### config.mk
export PLATFORM = asap7
export DESIGN_NAME = lcd_frame_sequencer
export DESIGN_NICKNAME = d
export VERILOG_FILES = /design/src/rtl/lcd_frame_sequencer.sv
export SDC_FILE = /design/constraint.sdc
export NUM_CORES = 1
export LEC_CHECK = 0
export ABC_CLOCK_PERIOD_IN_PS = 620
export BUFFER_PORTS_ARGS = -buffer_cell BUFx2_ASAP7_75t_R
export CAP_MARGIN = 20
export CORE_MARGIN = 1.2
export CORE_UTILIZATION = 54
export CORNER = WC
export CTS_CLUSTER_DIAMETER = 40
export DETAILED_ROUTE_END_ITERATION = 8
export PLACE_DENSITY = 0.78
export SYNTH_ARGS = -nofsm -noshare
export SYNTH_HDL_FRONTEND = slang
export SYNTH_SLANG_ARGS = --single-unit
### constraint.sdc
# times in ps, capacitances in fF
create_clock -name clk -period 620 [get_ports clk]
set_input_delay 31 -clock clk [delete_from_list [all_inputs] [get_ports clk]]
set_output_delay 31 -clock clk [all_outputs]
set_load 1 [all_outputs]
### src/rtl/lcd_frame_sequencer.sv
// Sends one 2-line character frame to the LCD transaction layer as address and character transactions.
// Optional build macro LCD_AUTO_REFRESH_EN re-sends the last frame after REFRESH_CYCLES idle cycles.
module lcd_frame_sequencer #(
  parameter int unsigned CHARS_PER_LINE = 16,
  parameter logic [6:0]  LINE1_ADDR     = 7'h00,
  parameter logic [6:0]  LINE2_ADDR     = 7'h40,
  parameter int unsigned TIMEOUT_CYCLES = 200000
`ifdef LCD_AUTO_REFRESH_EN
  , parameter int unsigned REFRESH_CYCLES = 5000000
`endif
) (
  input  logic                          clk,
  input  logic                          reset_n,
  input  logic                          start,
  input  logic [16*CHARS_PER_LINE-1:0]  frame_data,
  output logic                          do_set_dd_ram_addr,
  output logic [6:0]                    dd_ram_addr,
  output logic                          do_write_data,
  output logic [7:0]                    write_data,
  input  logic                          set_dd_ram_addr_done,
  input  logic                          send_data_done,
  output logic                          busy,
  output logic                          frame_done,
  output logic                          error
);
  localparam int unsigned FW = 16 * CHARS_PER_LINE;
  localparam int unsigned CW = (CHARS_PER_LINE > 1) ? $clog2(CHARS_PER_LINE) : 1;
  localparam int unsigned TW = (TIMEOUT_CYCLES > 1) ? $clog2(TIMEOUT_CYCLES) : 1;
  localparam logic [CW-1:0] COL_LAST = CW'(CHARS_PER_LINE - 1);
  localparam logic [TW-1:0] TMO_LAST = TW'(TIMEOUT_CYCLES - 1);

  typedef enum logic [2:0] {
    IDLE      = 3'd0,
    SET_ADDR  = 3'd1,
    WAIT_ADDR = 3'd2,
    SEND_CHAR = 3'd3,
    WAIT_CHAR = 3'd4,
    FINISH    = 3'd5
  } state_t;

  state_t          state_r, state_s;
  logic [FW-1:0]   shift_r, shift_s;
  logic            line_r, line_s;
  logic [CW-1:0]   col_r, col_s;
  logic [TW-1:0]   tmo_r, tmo_s;
  logic            do_addr_r, do_addr_s, do_wr_r, do_wr_s;
  logic [6:0]      addr_r, addr_s;
  logic [7:0]      wdata_r, wdata_s;
  logic            busy_r, busy_s, frame_done_r, frame_done_s, error_r, error_s;
  logic            go_s;
  logic [FW-1:0]   load_s;

`ifdef LCD_AUTO_REFRESH_EN
  localparam int unsigned RW = (REFRESH_CYCLES > 1) ? $clog2(REFRESH_CYCLES) : 1;
  localparam logic [RW-1:0] REF_LAST = RW'(REFRESH_CYCLES - 1);
  logic [FW-1:0]   frame_r, frame_s;
  logic [RW-1:0]   ref_cnt_r, ref_cnt_s;
  logic            have_frame_r, have_frame_s;
  logic            ref_hit_s;

  // Refresh trigger: idle counter runs only once a frame exists; an external start overrides the replay.
  always_comb begin
    ref_hit_s    = (state_r == IDLE) && have_frame_r && (ref_cnt_r == REF_LAST);
    go_s         = start || ref_hit_s;
    load_s       = start ? frame_data : frame_r;
    frame_s      = (state_r == IDLE && start) ? frame_data : frame_r;
    have_frame_s = have_frame_r || (state_r == IDLE && start);
    if (state_r == IDLE && have_frame_r) begin
      ref_cnt_s = ref_hit_s ? {RW{1'b0}} : ref_cnt_r + RW'(1);
    end else begin
      ref_cnt_s = {RW{1'b0}};
    end
  end

  // Refresh bookkeeping registers.
  always_ff @(posedge clk or negedge reset_n) begin
    if (!reset_n) begin
      frame_r      <= {FW{1'b0}};
      ref_cnt_r    <= {RW{1'b0}};
      have_frame_r <= 1'b0;
    end else begin
      frame_r      <= frame_s;
      ref_cnt_r    <= ref_cnt_s;
      have_frame_r <= have_frame_s;
    end
  end
`else
  // Frames are sent on external start only.
  always_comb begin
    go_s   = start;
    load_s = frame_data;
  end
`endif

  // Next-state and next-output logic; every output is registered from these values.
  always_comb begin
    state_s      = state_r;
    shift_s      = shift_r;
    line_s       = line_r;
    col_s        = col_r;
    tmo_s        = tmo_r;
    do_addr_s    = 1'b0;
    do_wr_s      = 1'b0;
    addr_s       = addr_r;
    wdata_s      = wdata_r;
    busy_s       = busy_r;
    frame_done_s = 1'b0;
    error_s      = error_r;
    case (state_r)
      IDLE: begin
        if (go_s) begin
          shift_s = load_s;
          error_s = 1'b0;
          busy_s  = 1'b1;
          line_s  = 1'b0;
          col_s   = {CW{1'b0}};
          state_s = SET_ADDR;
        end else begin
          state_s = IDLE;
        end
      end
      SET_ADDR: begin
        do_addr_s = 1'b1;
        addr_s    = line_r ? LINE2_ADDR : LINE1_ADDR;
        tmo_s     = {TW{1'b0}};
        state_s   = WAIT_ADDR;
      end
      WAIT_ADDR: begin
        if (set_dd_ram_addr_done) begin
          col_s   = {CW{1'b0}};
          state_s = SEND_CHAR;
        end else if (tmo_r == TMO_LAST) begin
          error_s = 1'b1;
          busy_s  = 1'b0;
          state_s = IDLE;
        end else begin
          tmo_s = tmo_r + TW'(1);
        end
      end
      SEND_CHAR: begin
        // The working copy is shifted as characters are acknowledged, so the next char is always on top.
        do_wr_s = 1'b1;
        wdata_s = shift_r[FW-1 -: 8];
        tmo_s   = {TW{1'b0}};
        state_s = WAIT_CHAR;
      end
      WAIT_CHAR: begin
        if (send_data_done) begin
          shift_s = {shift_r[FW-9:0], 8'h00};
          if (col_r == COL_LAST) begin
            if (!line_r) begin
              line_s  = 1'b1;
              state_s = SET_ADDR;
            end else begin
              state_s = FINISH;
            end
          end else begin
            col_s   = col_r + CW'(1);
            state_s = SEND_CHAR;
          end
        end else if (tmo_r == TMO_LAST) begin
          error_s = 1'b1;
          busy_s  = 1'b0;
          state_s = IDLE;
        end else begin
          tmo_s = tmo_r + TW'(1);
        end
      end
      FINISH: begin
        frame_done_s = 1'b1;
        busy_s       = 1'b0;
        state_s      = IDLE;
      end
      default: begin
        busy_s  = 1'b0;
        state_s = IDLE;
      end
    endcase
  end

  // State register.
  always_ff @(posedge clk or negedge reset_n) begin
    if (!reset_n) begin
      state_r <= IDLE;
    end else begin
      state_r <= state_s;
    end
  end

  // Datapath and output registers.
  always_ff @(posedge clk or negedge reset_n) begin
    if (!reset_n) begin
      shift_r      <= {FW{1'b0}};
      line_r       <= 1'b0;
      col_r        <= {CW{1'b0}};
      tmo_r        <= {TW{1'b0}};
      do_addr_r    <= 1'b0;
      do_wr_r      <= 1'b0;
      addr_r       <= 7'h00;
      wdata_r      <= 8'h00;
      busy_r       <= 1'b0;
      frame_done_r <= 1'b0;
      error_r      <= 1'b0;
    end else begin
      shift_r      <= shift_s;
      line_r       <= line_s;
      col_r        <= col_s;
      tmo_r        <= tmo_s;
      do_addr_r    <= do_addr_s;
      do_wr_r      <= do_wr_s;
      addr_r       <= addr_s;
      wdata_r      <= wdata_s;
      busy_r       <= busy_s;
      frame_done_r <= frame_done_s;
      error_r      <= error_s;
    end
  end

  assign do_set_dd_ram_addr = do_addr_r;
  assign dd_ram_addr        = addr_r;
  assign do_write_data      = do_wr_r;
  assign write_data         = wdata_r;
  assign busy               = busy_r;
  assign frame_done         = frame_done_r;
  assign error              = error_r;
endmodule

==> metrics.txt, run 1 <==
Placement Setup Slack=108 ps; Final Worst Setup Slack=56.0 ps; commonest non-fill, non-tap cell in the layout=BUFx2; Post-CTS Setup Bufs=0; Setup-failing EPs final=0; Mapped Area=219 sq um; First DRT Iteration DRCs=738; Int Power=0.00138 W; GRT overflow=0; H-tree Lvls=2; worst hold path stage count=6; number of global-route vias before repair=16300; Fmax=1.77 GHz; Comb power frac=39.0%; R2R cell count=8; DP HPWL=3220 um; Final nets=2845; Slew Limit Fails=0; crit path DAT=659 ps; Layout fillers=1569; Worst Path Max Fanout=76; pwr dens=6850 nW/um^2; Area growth syn-to-layout=42.7%; Sw Share=35.3%; Worst Path Required=715 ps; Post-Syn Area per Cell=0.162 sq um; clk sinks=296; total wire length=5780 um; top cell type by total area after synthesis=DFFASRHQNx1; CTS Hold Bufs=411; clock root cell=BUFx4; Yosys reg bits=296; Synth Warn #=1; sequential fraction of the synthesis area=51.2%; kind of critical path=flop to flop; I/O Pins=281; Final Hold Vio Count=0; Die Footprint=508 sq um; Slew HR=17.6%; Die Span X=22.5 um; unrepaired setup endpoints after global routing=no; via count=19200; Worst-Skew Late Latency=141 ps; Worst setup SP type=flop; clock skew=11.5 ps; share of cells above drive strength 1=53.4%; P_leak=3090 nW; Switch Pwr=0.000754 W; slew at the pin closest to its max-slew limit=264 ps; global-route wire length before repair=8100 um; crit end category=flop; first drt pass iteration count=4; row count=74; Synth area leaders=DFFASRHQNx1, OA211x2, AOI21x1, NAND2x1, BUFx2; placer congestion estimate=0.564; Die Height=22.5 um; Syn Inst Count=1353; setup TNS=0 ps; total power=0.00214 W; Clk pin slew, worst setup/hold paths=23 ps; DRT antenna net count=0; sequential share of power=42.6%; largest net degree at the start of global routing=106; Tcrit/Tclk final=91.0%; area of the core=401 sq um; Hold Crit Class=input pin to flop; maximum vdd drop=2.79 mV; vias per cell=6.97; outcome=completed; CTS max path bufs=3; clock share of power=18.4%; final instance area=312 sq um; DR DRC count=0; r2r setup slk=56 ps; Max Cap Violations=0; initial core utilization=54.6%; drt wl/cell=2.10 um; # diodes=0; DP Area=250 sq um; I/O Buffers=274; hold_ws=7.53 ps; Yosys cell types=34; Yosys top cell area share=51.2%; CTS tree=built; Num CTS Buffers=37; gr usage total=11.9%; minimum clock period=564 ps; commonest non-fill, non-tap cells in the layout=BUFx2, DFFASRHQNx1, TIEHIx1, NAND2x1, OA211x2
state kept, by name, indices dropped and copies added, names as in the netlist:
register,flops
busy,1
col_r,4
dd_ram_addr,1
do_set_dd_ram_addr,1
do_write_data,1
error,1
frame_done,1
line_r,1
shift_r,256
state_r,3
tmo_r,18
write_data,8
logic make-up (layout without fill, tap and decap cells):
kind of cell,Yosys count,count (layout),share of synthesized area [%]
AO/OA/AOI/OAI,542,542,28.7
XOR/XNOR,15,15,1.11
buffers and inverters,162,1118,5.09
flip-flops,296,296,51.2
other,2,302,0.0399
AND/OR/NAND/NOR,336,336,13.8
power by group through the flow:
stage               registers (W)  logic, W  clock network, W
finish                   0.000911  0.000834          0.000394
global route             0.000920  0.000871          0.000413
CTS                      0.000903  0.000779          0.000396
detailed placement       0.000911  0.000726                 0
global placement         0.000909  0.000714                 0
floorplan                0.000885  0.000640                 0
worst paths after layout:
path                                           from                  endpoint
min in group asynchronous                   reset_n  shift_r[226]$_DFFE_PN0P_
hold / removal                       frame_data[36]   shift_r[36]$_DFFE_PN0P_
setup / recovery               state_r[2]$_DFF_PN0_  shift_r[119]$_DFFE_PN0P_
hold reg to reg            shift_r[158]$_DFFE_PN0P_  shift_r[158]$_DFFE_PN0P_
max in group asynchronous                   reset_n   shift_r[32]$_DFFE_PN0P_
setup reg to reg               state_r[2]$_DFF_PN0_  shift_r[119]$_DFFE_PN0P_
stage by stage:
stage          std cells  util [%]
6_report            2757      77.9
5_1_grt             2757      77.9
4_1_cts             2456      72.4
3_5_place_dp        1981      62.4
3_3_place_gp        1981      62.4
2_1_floorplan       1653         -
area by class of cell:
type,count,area [sq um],area share [%]
inverters,33,1.47,0.471
clock buffers,63,9.90,3.17
multi-input cells,893,95.6,30.6
flip-flops and latches,296,112,35.9
well taps,148,4.32,1.38
repair buffers,1021,75.7,24.2
clock inverters,1,0.0729,0.0233
tie cells,302,13.2,4.23
worst max-delay path, stage by stage (launching register included):
cell	delay, ps
DFFASRHQNx1	99
BUFx2	61
OR3x2	44
BUFx6f	42
BUFx6f	91
NAND2x1	30
BUFx2	38
OA211x2	57
AOI21x1	25
cells in the mapped netlist:
cell,n
AND2x2,14
AND2x4,3
AND3x1,9
AND4x1,3
AND5x2,1
AO21x1,6
AO22x1,8
AO32x1,1
AOI21x1,251
AOI22x1,1
BUFx2,122
BUFx3,3
BUFx4f,2
BUFx6f,2
DFFASRHQNx1,296
INVx1,32
INVx3,1
NAND2x1,259
NAND3x1,1
NOR2x1,9
NOR3x1,1
OA211x2,252
OA21x2,17
OAI21x1,6
OR2x2,6
OR3x1,18
OR4x1,9
OR5x1,3
TIEHIx1,1
TIELOx1,1
XNOR2x1,1
XNOR2x2,3
XOR2x1,1
XOR2x2,10
metal layers:
metal	part of all wire [%]	routed length (um)	vias up	GRT usage, %
M5	3.7	213	0	3.36
M7	0	0	-	0
M2	32	1840	10400	28.7
M6	0	0	0	0
M4	12	697	215	3.05
M1	-	-	6945	-
M3	52	3030	1642	23.5
(Power assumes the default switching activity.)
==> run 2, diff against run 1 <==
--- a/config.mk
+++ b/config.mk
@@ -11,6 +11,7 @@
 export CORE_MARGIN = 1.2
 export CORE_UTILIZATION = 54
 export CORNER = WC
+export CTS_BUF_LIST = BUFx4_ASAP7_75t_R BUFx8_ASAP7_75t_R BUFx16f_ASAP7_75t_R
 export CTS_CLUSTER_DIAMETER = 40
 export DETAILED_ROUTE_END_ITERATION = 8
 export PLACE_DENSITY = 0.78
==> run 2 against run 1 <==
Fmax grew 0.38%. Clock skew grew 0.32 ps. Highest routed layer unchanged. Hold slack gained 0.45 ps. Largest power group unchanged. Largest cell class unchanged.
==> metrics.txt, run 2 (synthesized netlist as in run 1, its figures left out) <==
vias per cell=7.01 (+0.66%); P_leak=3030 nW (-1.9%); CTS Hold Bufs=410 (-0.24%); placer congestion estimate=0.564 (unchanged); first drt pass iteration count=4 (unchanged); Die Span X=22.5 um (unchanged); final instance area=309 sq um (-1.2%); Non-Filler Instances=2720 (-1.3%); CTS max path bufs=3 (unchanged); dpl cells=1981 (unchanged); Num CTS Buffers=37 (unchanged); DRT antenna net count=0 (unchanged); clock skew=11.8 ps (+0.321 ps); commonest non-fill, non-tap cells in the layout=BUFx2, DFFASRHQNx1, TIEHIx1, NAND2x1, OA211x2; H-tree Lvls=2 (unchanged); clk sinks=296 (unchanged); R2R cell count=8 (unchanged); Worst-Skew Late Latency=139 ps (-2 ps); via count=19100 (-0.69%); share of cells above drive strength 1=52.7% (-0.67 points); FF-to-FF Start=state_r[2]$_DFF_PN0_; crit path DAT=658 ps (about the same); Max Cap Violations=0 (unchanged); Fmax=1.78 GHz (+0.38%); Clk pin slew, worst setup/hold paths=25 ps (+2 ps); setup TNS=0 ps (unchanged); DP Area=250 sq um (unchanged); max reg flops=256 (unchanged); multi-input combinational cell area=95.6 sq um (unchanged); Hold Crit Class=input pin to flop; drt wl/cell=2.13 um (+1.4%); GRT overflow=0 (unchanged); slew at the pin closest to its max-slew limit=262 ps (-2.09 ps); Setup-failing EPs final=0 (unchanged); DP HPWL=3220 um (unchanged); Die Footprint=508 sq um (unchanged); I/O Pins=281 (unchanged); Post-CTS Setup Bufs=0 (unchanged); Worst Path Max Fanout=76 (unchanged); maximum vdd drop=3.15 mV (+13%); post-layout util=76.9% (-0.93 points); # diodes=0 (unchanged); total wire length=5780 um (about the same); commonest non-fill, non-tap cell in the layout=BUFx2; register with the most flip-flops=shift_r; DR top layer=M5; outcome=completed; Final nets=2808 (-1.3%); Layout fillers=1626 (+3.6%); WL M4=700 um (+0.43%); I/O Buffers=274 (unchanged); number of global-route vias before repair=16200 (-0.26%); First DRT Iteration DRCs=712 (-3.5%); Final Hold Vio Count=0 (unchanged); DR DRC count=0 (unchanged); Worst Path Required=717 ps (about the same); crit end category=flop; end of the critical path=shift_r[118]$_DFFE_PN0P_; hold_ws=7.98 ps (+0.451 ps); global-route wire length before repair=8130 um (+0.31%); Die Height=22.5 um (unchanged); FF/Latch Area=112 sq um (unchanged); kind of critical path=flop to flop; Tcrit/Tclk final=90.6% (-0.34 points); crit path from=state_r[2]$_DFF_PN0_; Slew Limit Fails=0 (unchanged); largest net degree at the start of global routing=106 (unchanged); minimum clock period=562 ps (-2.13 ps); r2r setup slk=58 ps (+2 ps); M3 routed WL=3010 um (-0.89%); pwr dens=6780 nW/um^2 (-0.94%); gr usage total=11.9% (+0.037 points); Worst setup SP type=flop; initial core utilization=54.6% (unchanged); row count=74 (unchanged); CTS tree=built; unrepaired setup endpoints after global routing=no; Area growth syn-to-layout=41.0%; area of the core=401 sq um (unchanged); Slew HR=18.3% (+0.65 points); Reg-to-Reg End=shift_r[118]$_DFFE_PN0P_; wl on M2=1830 um (-0.22%); clock root cell=BUFx4
## run 2: cell types whose count changed in the layout (fill, tap and decap cells not counted), sizes merged
cell	previous run	this run
INV	34	43
BUF	1084	1038
## run 2: worst min path at each step
stage | start | end | slack (ps) | depth (start not counted)
after floorplan | reset_n | busy$_DFFE_PN0P_ | 3 | 0
after global placement | reset_n | shift_r[232]$_DFFE_PN0P_ | 64 | 1
after detailed placement | reset_n | shift_r[233]$_DFFE_PN0P_ | 65 | 1
after CTS | frame_data[198] | shift_r[198]$_DFFE_PN0P_ | -50 | 4
after global routing | frame_data[165] | shift_r[165]$_DFFE_PN0P_ | -2 | 6
final | frame_data[124] | shift_r[124]$_DFFE_PN0P_ | 8 | 6
## run 2: where the power goes
group / total (W) / leakage (nW) / switching [W] / internal (W)
Sequential: 0.000912 / 768 / 0.000155 / 0.000756
Combinational: 0.000821 / 2100 / 0.000439 / 0.000380
Clock: 0.000360 / 161 / 0.000158 / 0.000202
## run 2: area by class of cell
cell class | count | share of cell area, %
Clock buffer | 54 | 2.71
Clock inverter | 10 | 0.194
Inverter | 33 | 0.477
Multi-Input combinational cell | 893 | 31.0
Sequential cell | 296 | 36.3
Tap cell | 148 | 1.40
Tie cell | 302 | 4.28
Timing Repair Buffer | 984 | 23.6
## run 2: per-layer routing
metal | GRT usage [%] | up-vias
M1 | - | 6871
M2 | 29.0 | 10400
M3 | 23.5 | 1613
M4 | 2.94 | 233
M5 | 3.32 | 0
M6 | 0 | 0
M7 | 0 | -
## run 2: metrics by stage
step           setup slack (ps)  total power [W]
2_1_floorplan               136          0.00153
3_3_place_gp                116          0.00162
3_5_place_dp                108          0.00164
4_1_cts                    86.1          0.00204
5_1_grt                    45.4          0.00216
6_report                   58.1          0.00209
## run 2: worst max-delay path, cell delays in order, from the launching register on
cell and delay [ps]:
DFFASRHQNx1 99, BUFx2 60, OR3x2 44, BUFx6f 43, BUFx6f 84, NAND2x1 36
BUFx2 39, OA211x2 56, AOI21x1 21
==> run 3, diff against run 2 <==
--- a/config.mk
+++ b/config.mk
@@ -5,7 +5,7 @@
 export SDC_FILE = /design/constraint.sdc
 export NUM_CORES = 1
 export LEC_CHECK = 0
-export ABC_CLOCK_PERIOD_IN_PS = 620
+export ABC_CLOCK_PERIOD_IN_PS = 660
 export BUFFER_PORTS_ARGS = -buffer_cell BUFx2_ASAP7_75t_R
 export CAP_MARGIN = 20
 export CORE_MARGIN = 1.2
==> constraint.sdc (replaced) <==
# times in ps, capacitances in fF
create_clock -name clk -period 660 [get_ports clk]
set_input_delay 33 -clock clk [delete_from_list [all_inputs] [get_ports clk]]
set_output_delay 33 -clock clk [all_outputs]
set_load 1 [all_outputs]
==> run 3 against run 2 <==
Largest power group unchanged. Via count is 2.2% higher. Design area is 2.1% higher. Clock skew is 0.60 ps lower. Worst setup slack worse by 45 ps. Final cell count is 3.1% higher. Critical endpoint is now shift_r[95]$_DFFE_PN0P_.
==> metrics.txt, run 3 (synthesized netlist as in run 1, its figures left out) <==
Clk pin slew, worst setup/hold paths=22 ps (-3 ps); crit end category=flop; outcome=completed; maximum vdd drop=2.57 mV (-18%); Worst setup SP type=flop; I/O Pins=281 (unchanged); DP HPWL=3240 um (+0.57%); Slew Limit Fails=0 (unchanged); clock skew=11.2 ps (-0.605 ps); register with the most flip-flops=shift_r; minimum clock period=647 ps (+85.0 ps); First DRT Iteration DRCs=667 (-6.3%); WL M4=746 um (+6.6%); Num CTS Buffers=38 (+2.7%); Worst Path Required=761 ps (+45 ps); P_leak=3110 nW (+2.5%); slew at the pin closest to its max-slew limit=316 ps (+54.6 ps); first drt pass iteration count=4 (unchanged); Tcrit/Tclk final=98.0% (+7.4 points); wl on M2=1850 um (+1.1%); gr usage total=12.3% (+0.39 points); Die Footprint=508 sq um (unchanged); initial core utilization=54.6% (unchanged); drt wl/cell=2.13 um (about the same); GRT overflow=0 (unchanged); clock root cell=BUFx4; row count=74 (unchanged); kind of critical path=flop to flop; H-tree Lvls=2 (unchanged); Setup-failing EPs final=0 (unchanged); via count=19500 (+2.2%); Worst-Skew Late Latency=145 ps (+6 ps); number of global-route vias before repair=16300 (+0.51%); FF-to-FF Start=state_r[2]$_DFF_PN0_; Placement Setup Slack=79.9 ps (-27.9 ps); total wire length=5970 um (+3.2%); crit path from=state_r[2]$_DFF_PN0_; clk sinks=296 (unchanged); Max Cap Violations=0 (unchanged); # diodes=0 (unchanged); unrepaired setup endpoints after global routing=no; dpl cells=1974 (-0.35%); global-route wire length before repair=8280 um (+1.8%); commonest non-fill, non-tap cell in the layout=BUFx2; pwr dens=6420 nW/um^2 (-5.3%); area of the core=401 sq um (unchanged); Final Hold Vio Count=0 (unchanged); Post-CTS Setup Bufs=0 (unchanged); DRT antenna net count=0 (unchanged); Area growth syn-to-layout=43.9%; CTS max path bufs=3 (unchanged); total power=0.00202 W (-3.3%); vias per cell=6.95 (-0.87%); R2R cell count=6 (-2); I/O Buffers=274 (unchanged); largest net degree at the start of global routing=147 (+39%); Worst Path Max Fanout=146 (+92%); post-layout util=78.5% (+1.6 points); placer congestion estimate=0.556 (-1.5%); Slew HR=1.19% (-17 points); Die Span X=22.5 um (unchanged); M3 routed WL=3130 um (+4.1%); r2r setup slk=13 ps (-45 ps); Final Worst Setup Slack=13.1 ps (-45.0 ps); DR DRC count=0 (unchanged); crit path DAT=748 ps (+90 ps); Non-Filler Instances=2805 (+3.1%); CTS tree=built; Fmax=1.55 GHz (-13%); Die Height=22.5 um (unchanged); Hold Crit Class=input pin to asynchronous set/reset pin; setup TNS=0 ps (unchanged); max reg flops=256 (unchanged); Reg-to-Reg End=shift_r[95]$_DFFE_PN0P_; share of cells above drive strength 1=54.2% (+1.5 points); Final nets=2894 (+3.1%); commonest non-fill, non-tap cells in the layout=BUFx2, DFFASRHQNx1, TIEHIx1, NAND2x1, OA211x2
-- run 3: changes by cell type in the layout (fill, tap and decap cells not counted), sizes merged --
cell / delta
BUF: +89
INV: -4
-- run 3: what timing repair did --
item                       in CTS  in global routing
hold endpoints to repair      346                135
hold buffers                  408                359
setup endpoints to repair       0                  0
-- run 3: layout make-up --
type,count,area (sq um)
sequential,296,112
clock buffer,58,8.98
timing repair buffer,1069,79.0
multi-input combinational,893,95.6
tie,302,13.2
fill,1614,86.2
inverter,33,1.47
clock inverter,6,0.379
tap,148,4.32
-- run 3: worst max path at each step --
stage                                           to  slack [ps]  cells after the start
after floorplan              tmo_r[17]$_DFFE_PN0P_         176                      6
after global placement    shift_r[108]$_DFFE_PN0P_          96                      6
after detailed placement   shift_r[95]$_DFFE_PN0P_          80                      6
after CTS                  shift_r[95]$_DFFE_PN0P_          67                      6
after global routing       shift_r[95]$_DFFE_PN0P_          12                      6
final                      shift_r[95]$_DFFE_PN0P_          13                      6
-- run 3: critical path, stage by stage, from the launching register on --
cell and delay (ps):
DFFASRHQNx1 148, INVx1 60, AO21x1 57, AND3x1 44
BUFx6f 63, OA211x2 131, AOI21x1 25
-- run 3: per-stage QoR --
step | cell area (sq um) | hold WS [ps]
floorplan | 232 | 4.75
global placement | 250 | 68.4
detailed placement | 250 | 68.6
CTS | 289 | -53.4
global route | 315 | -0.931
finish | 315 | 4.11
-- run 3: where the power goes --
part | switching (W) | internal [W]
Clock | 0.000150 | 0.000203
Sequential | 0.000151 | 0.000711
Combinational | 0.000420 | 0.000386
-- run 3: routing by layer --
| metal | global-route usage [%] | vias to the layer above | part of all wire, % |
|---|---|---|---|
| M7 | 0 | - | 0 |
| M6 | 0 | 0 | 0 |
| M5 | 3.70 | 0 | 4.0 |
| M4 | 3.58 | 246 | 12 |
| M3 | 24.4 | 1699 | 52 |
| M2 | 28.9 | 10500 | 31 |
| M1 | - | 7041 | - |
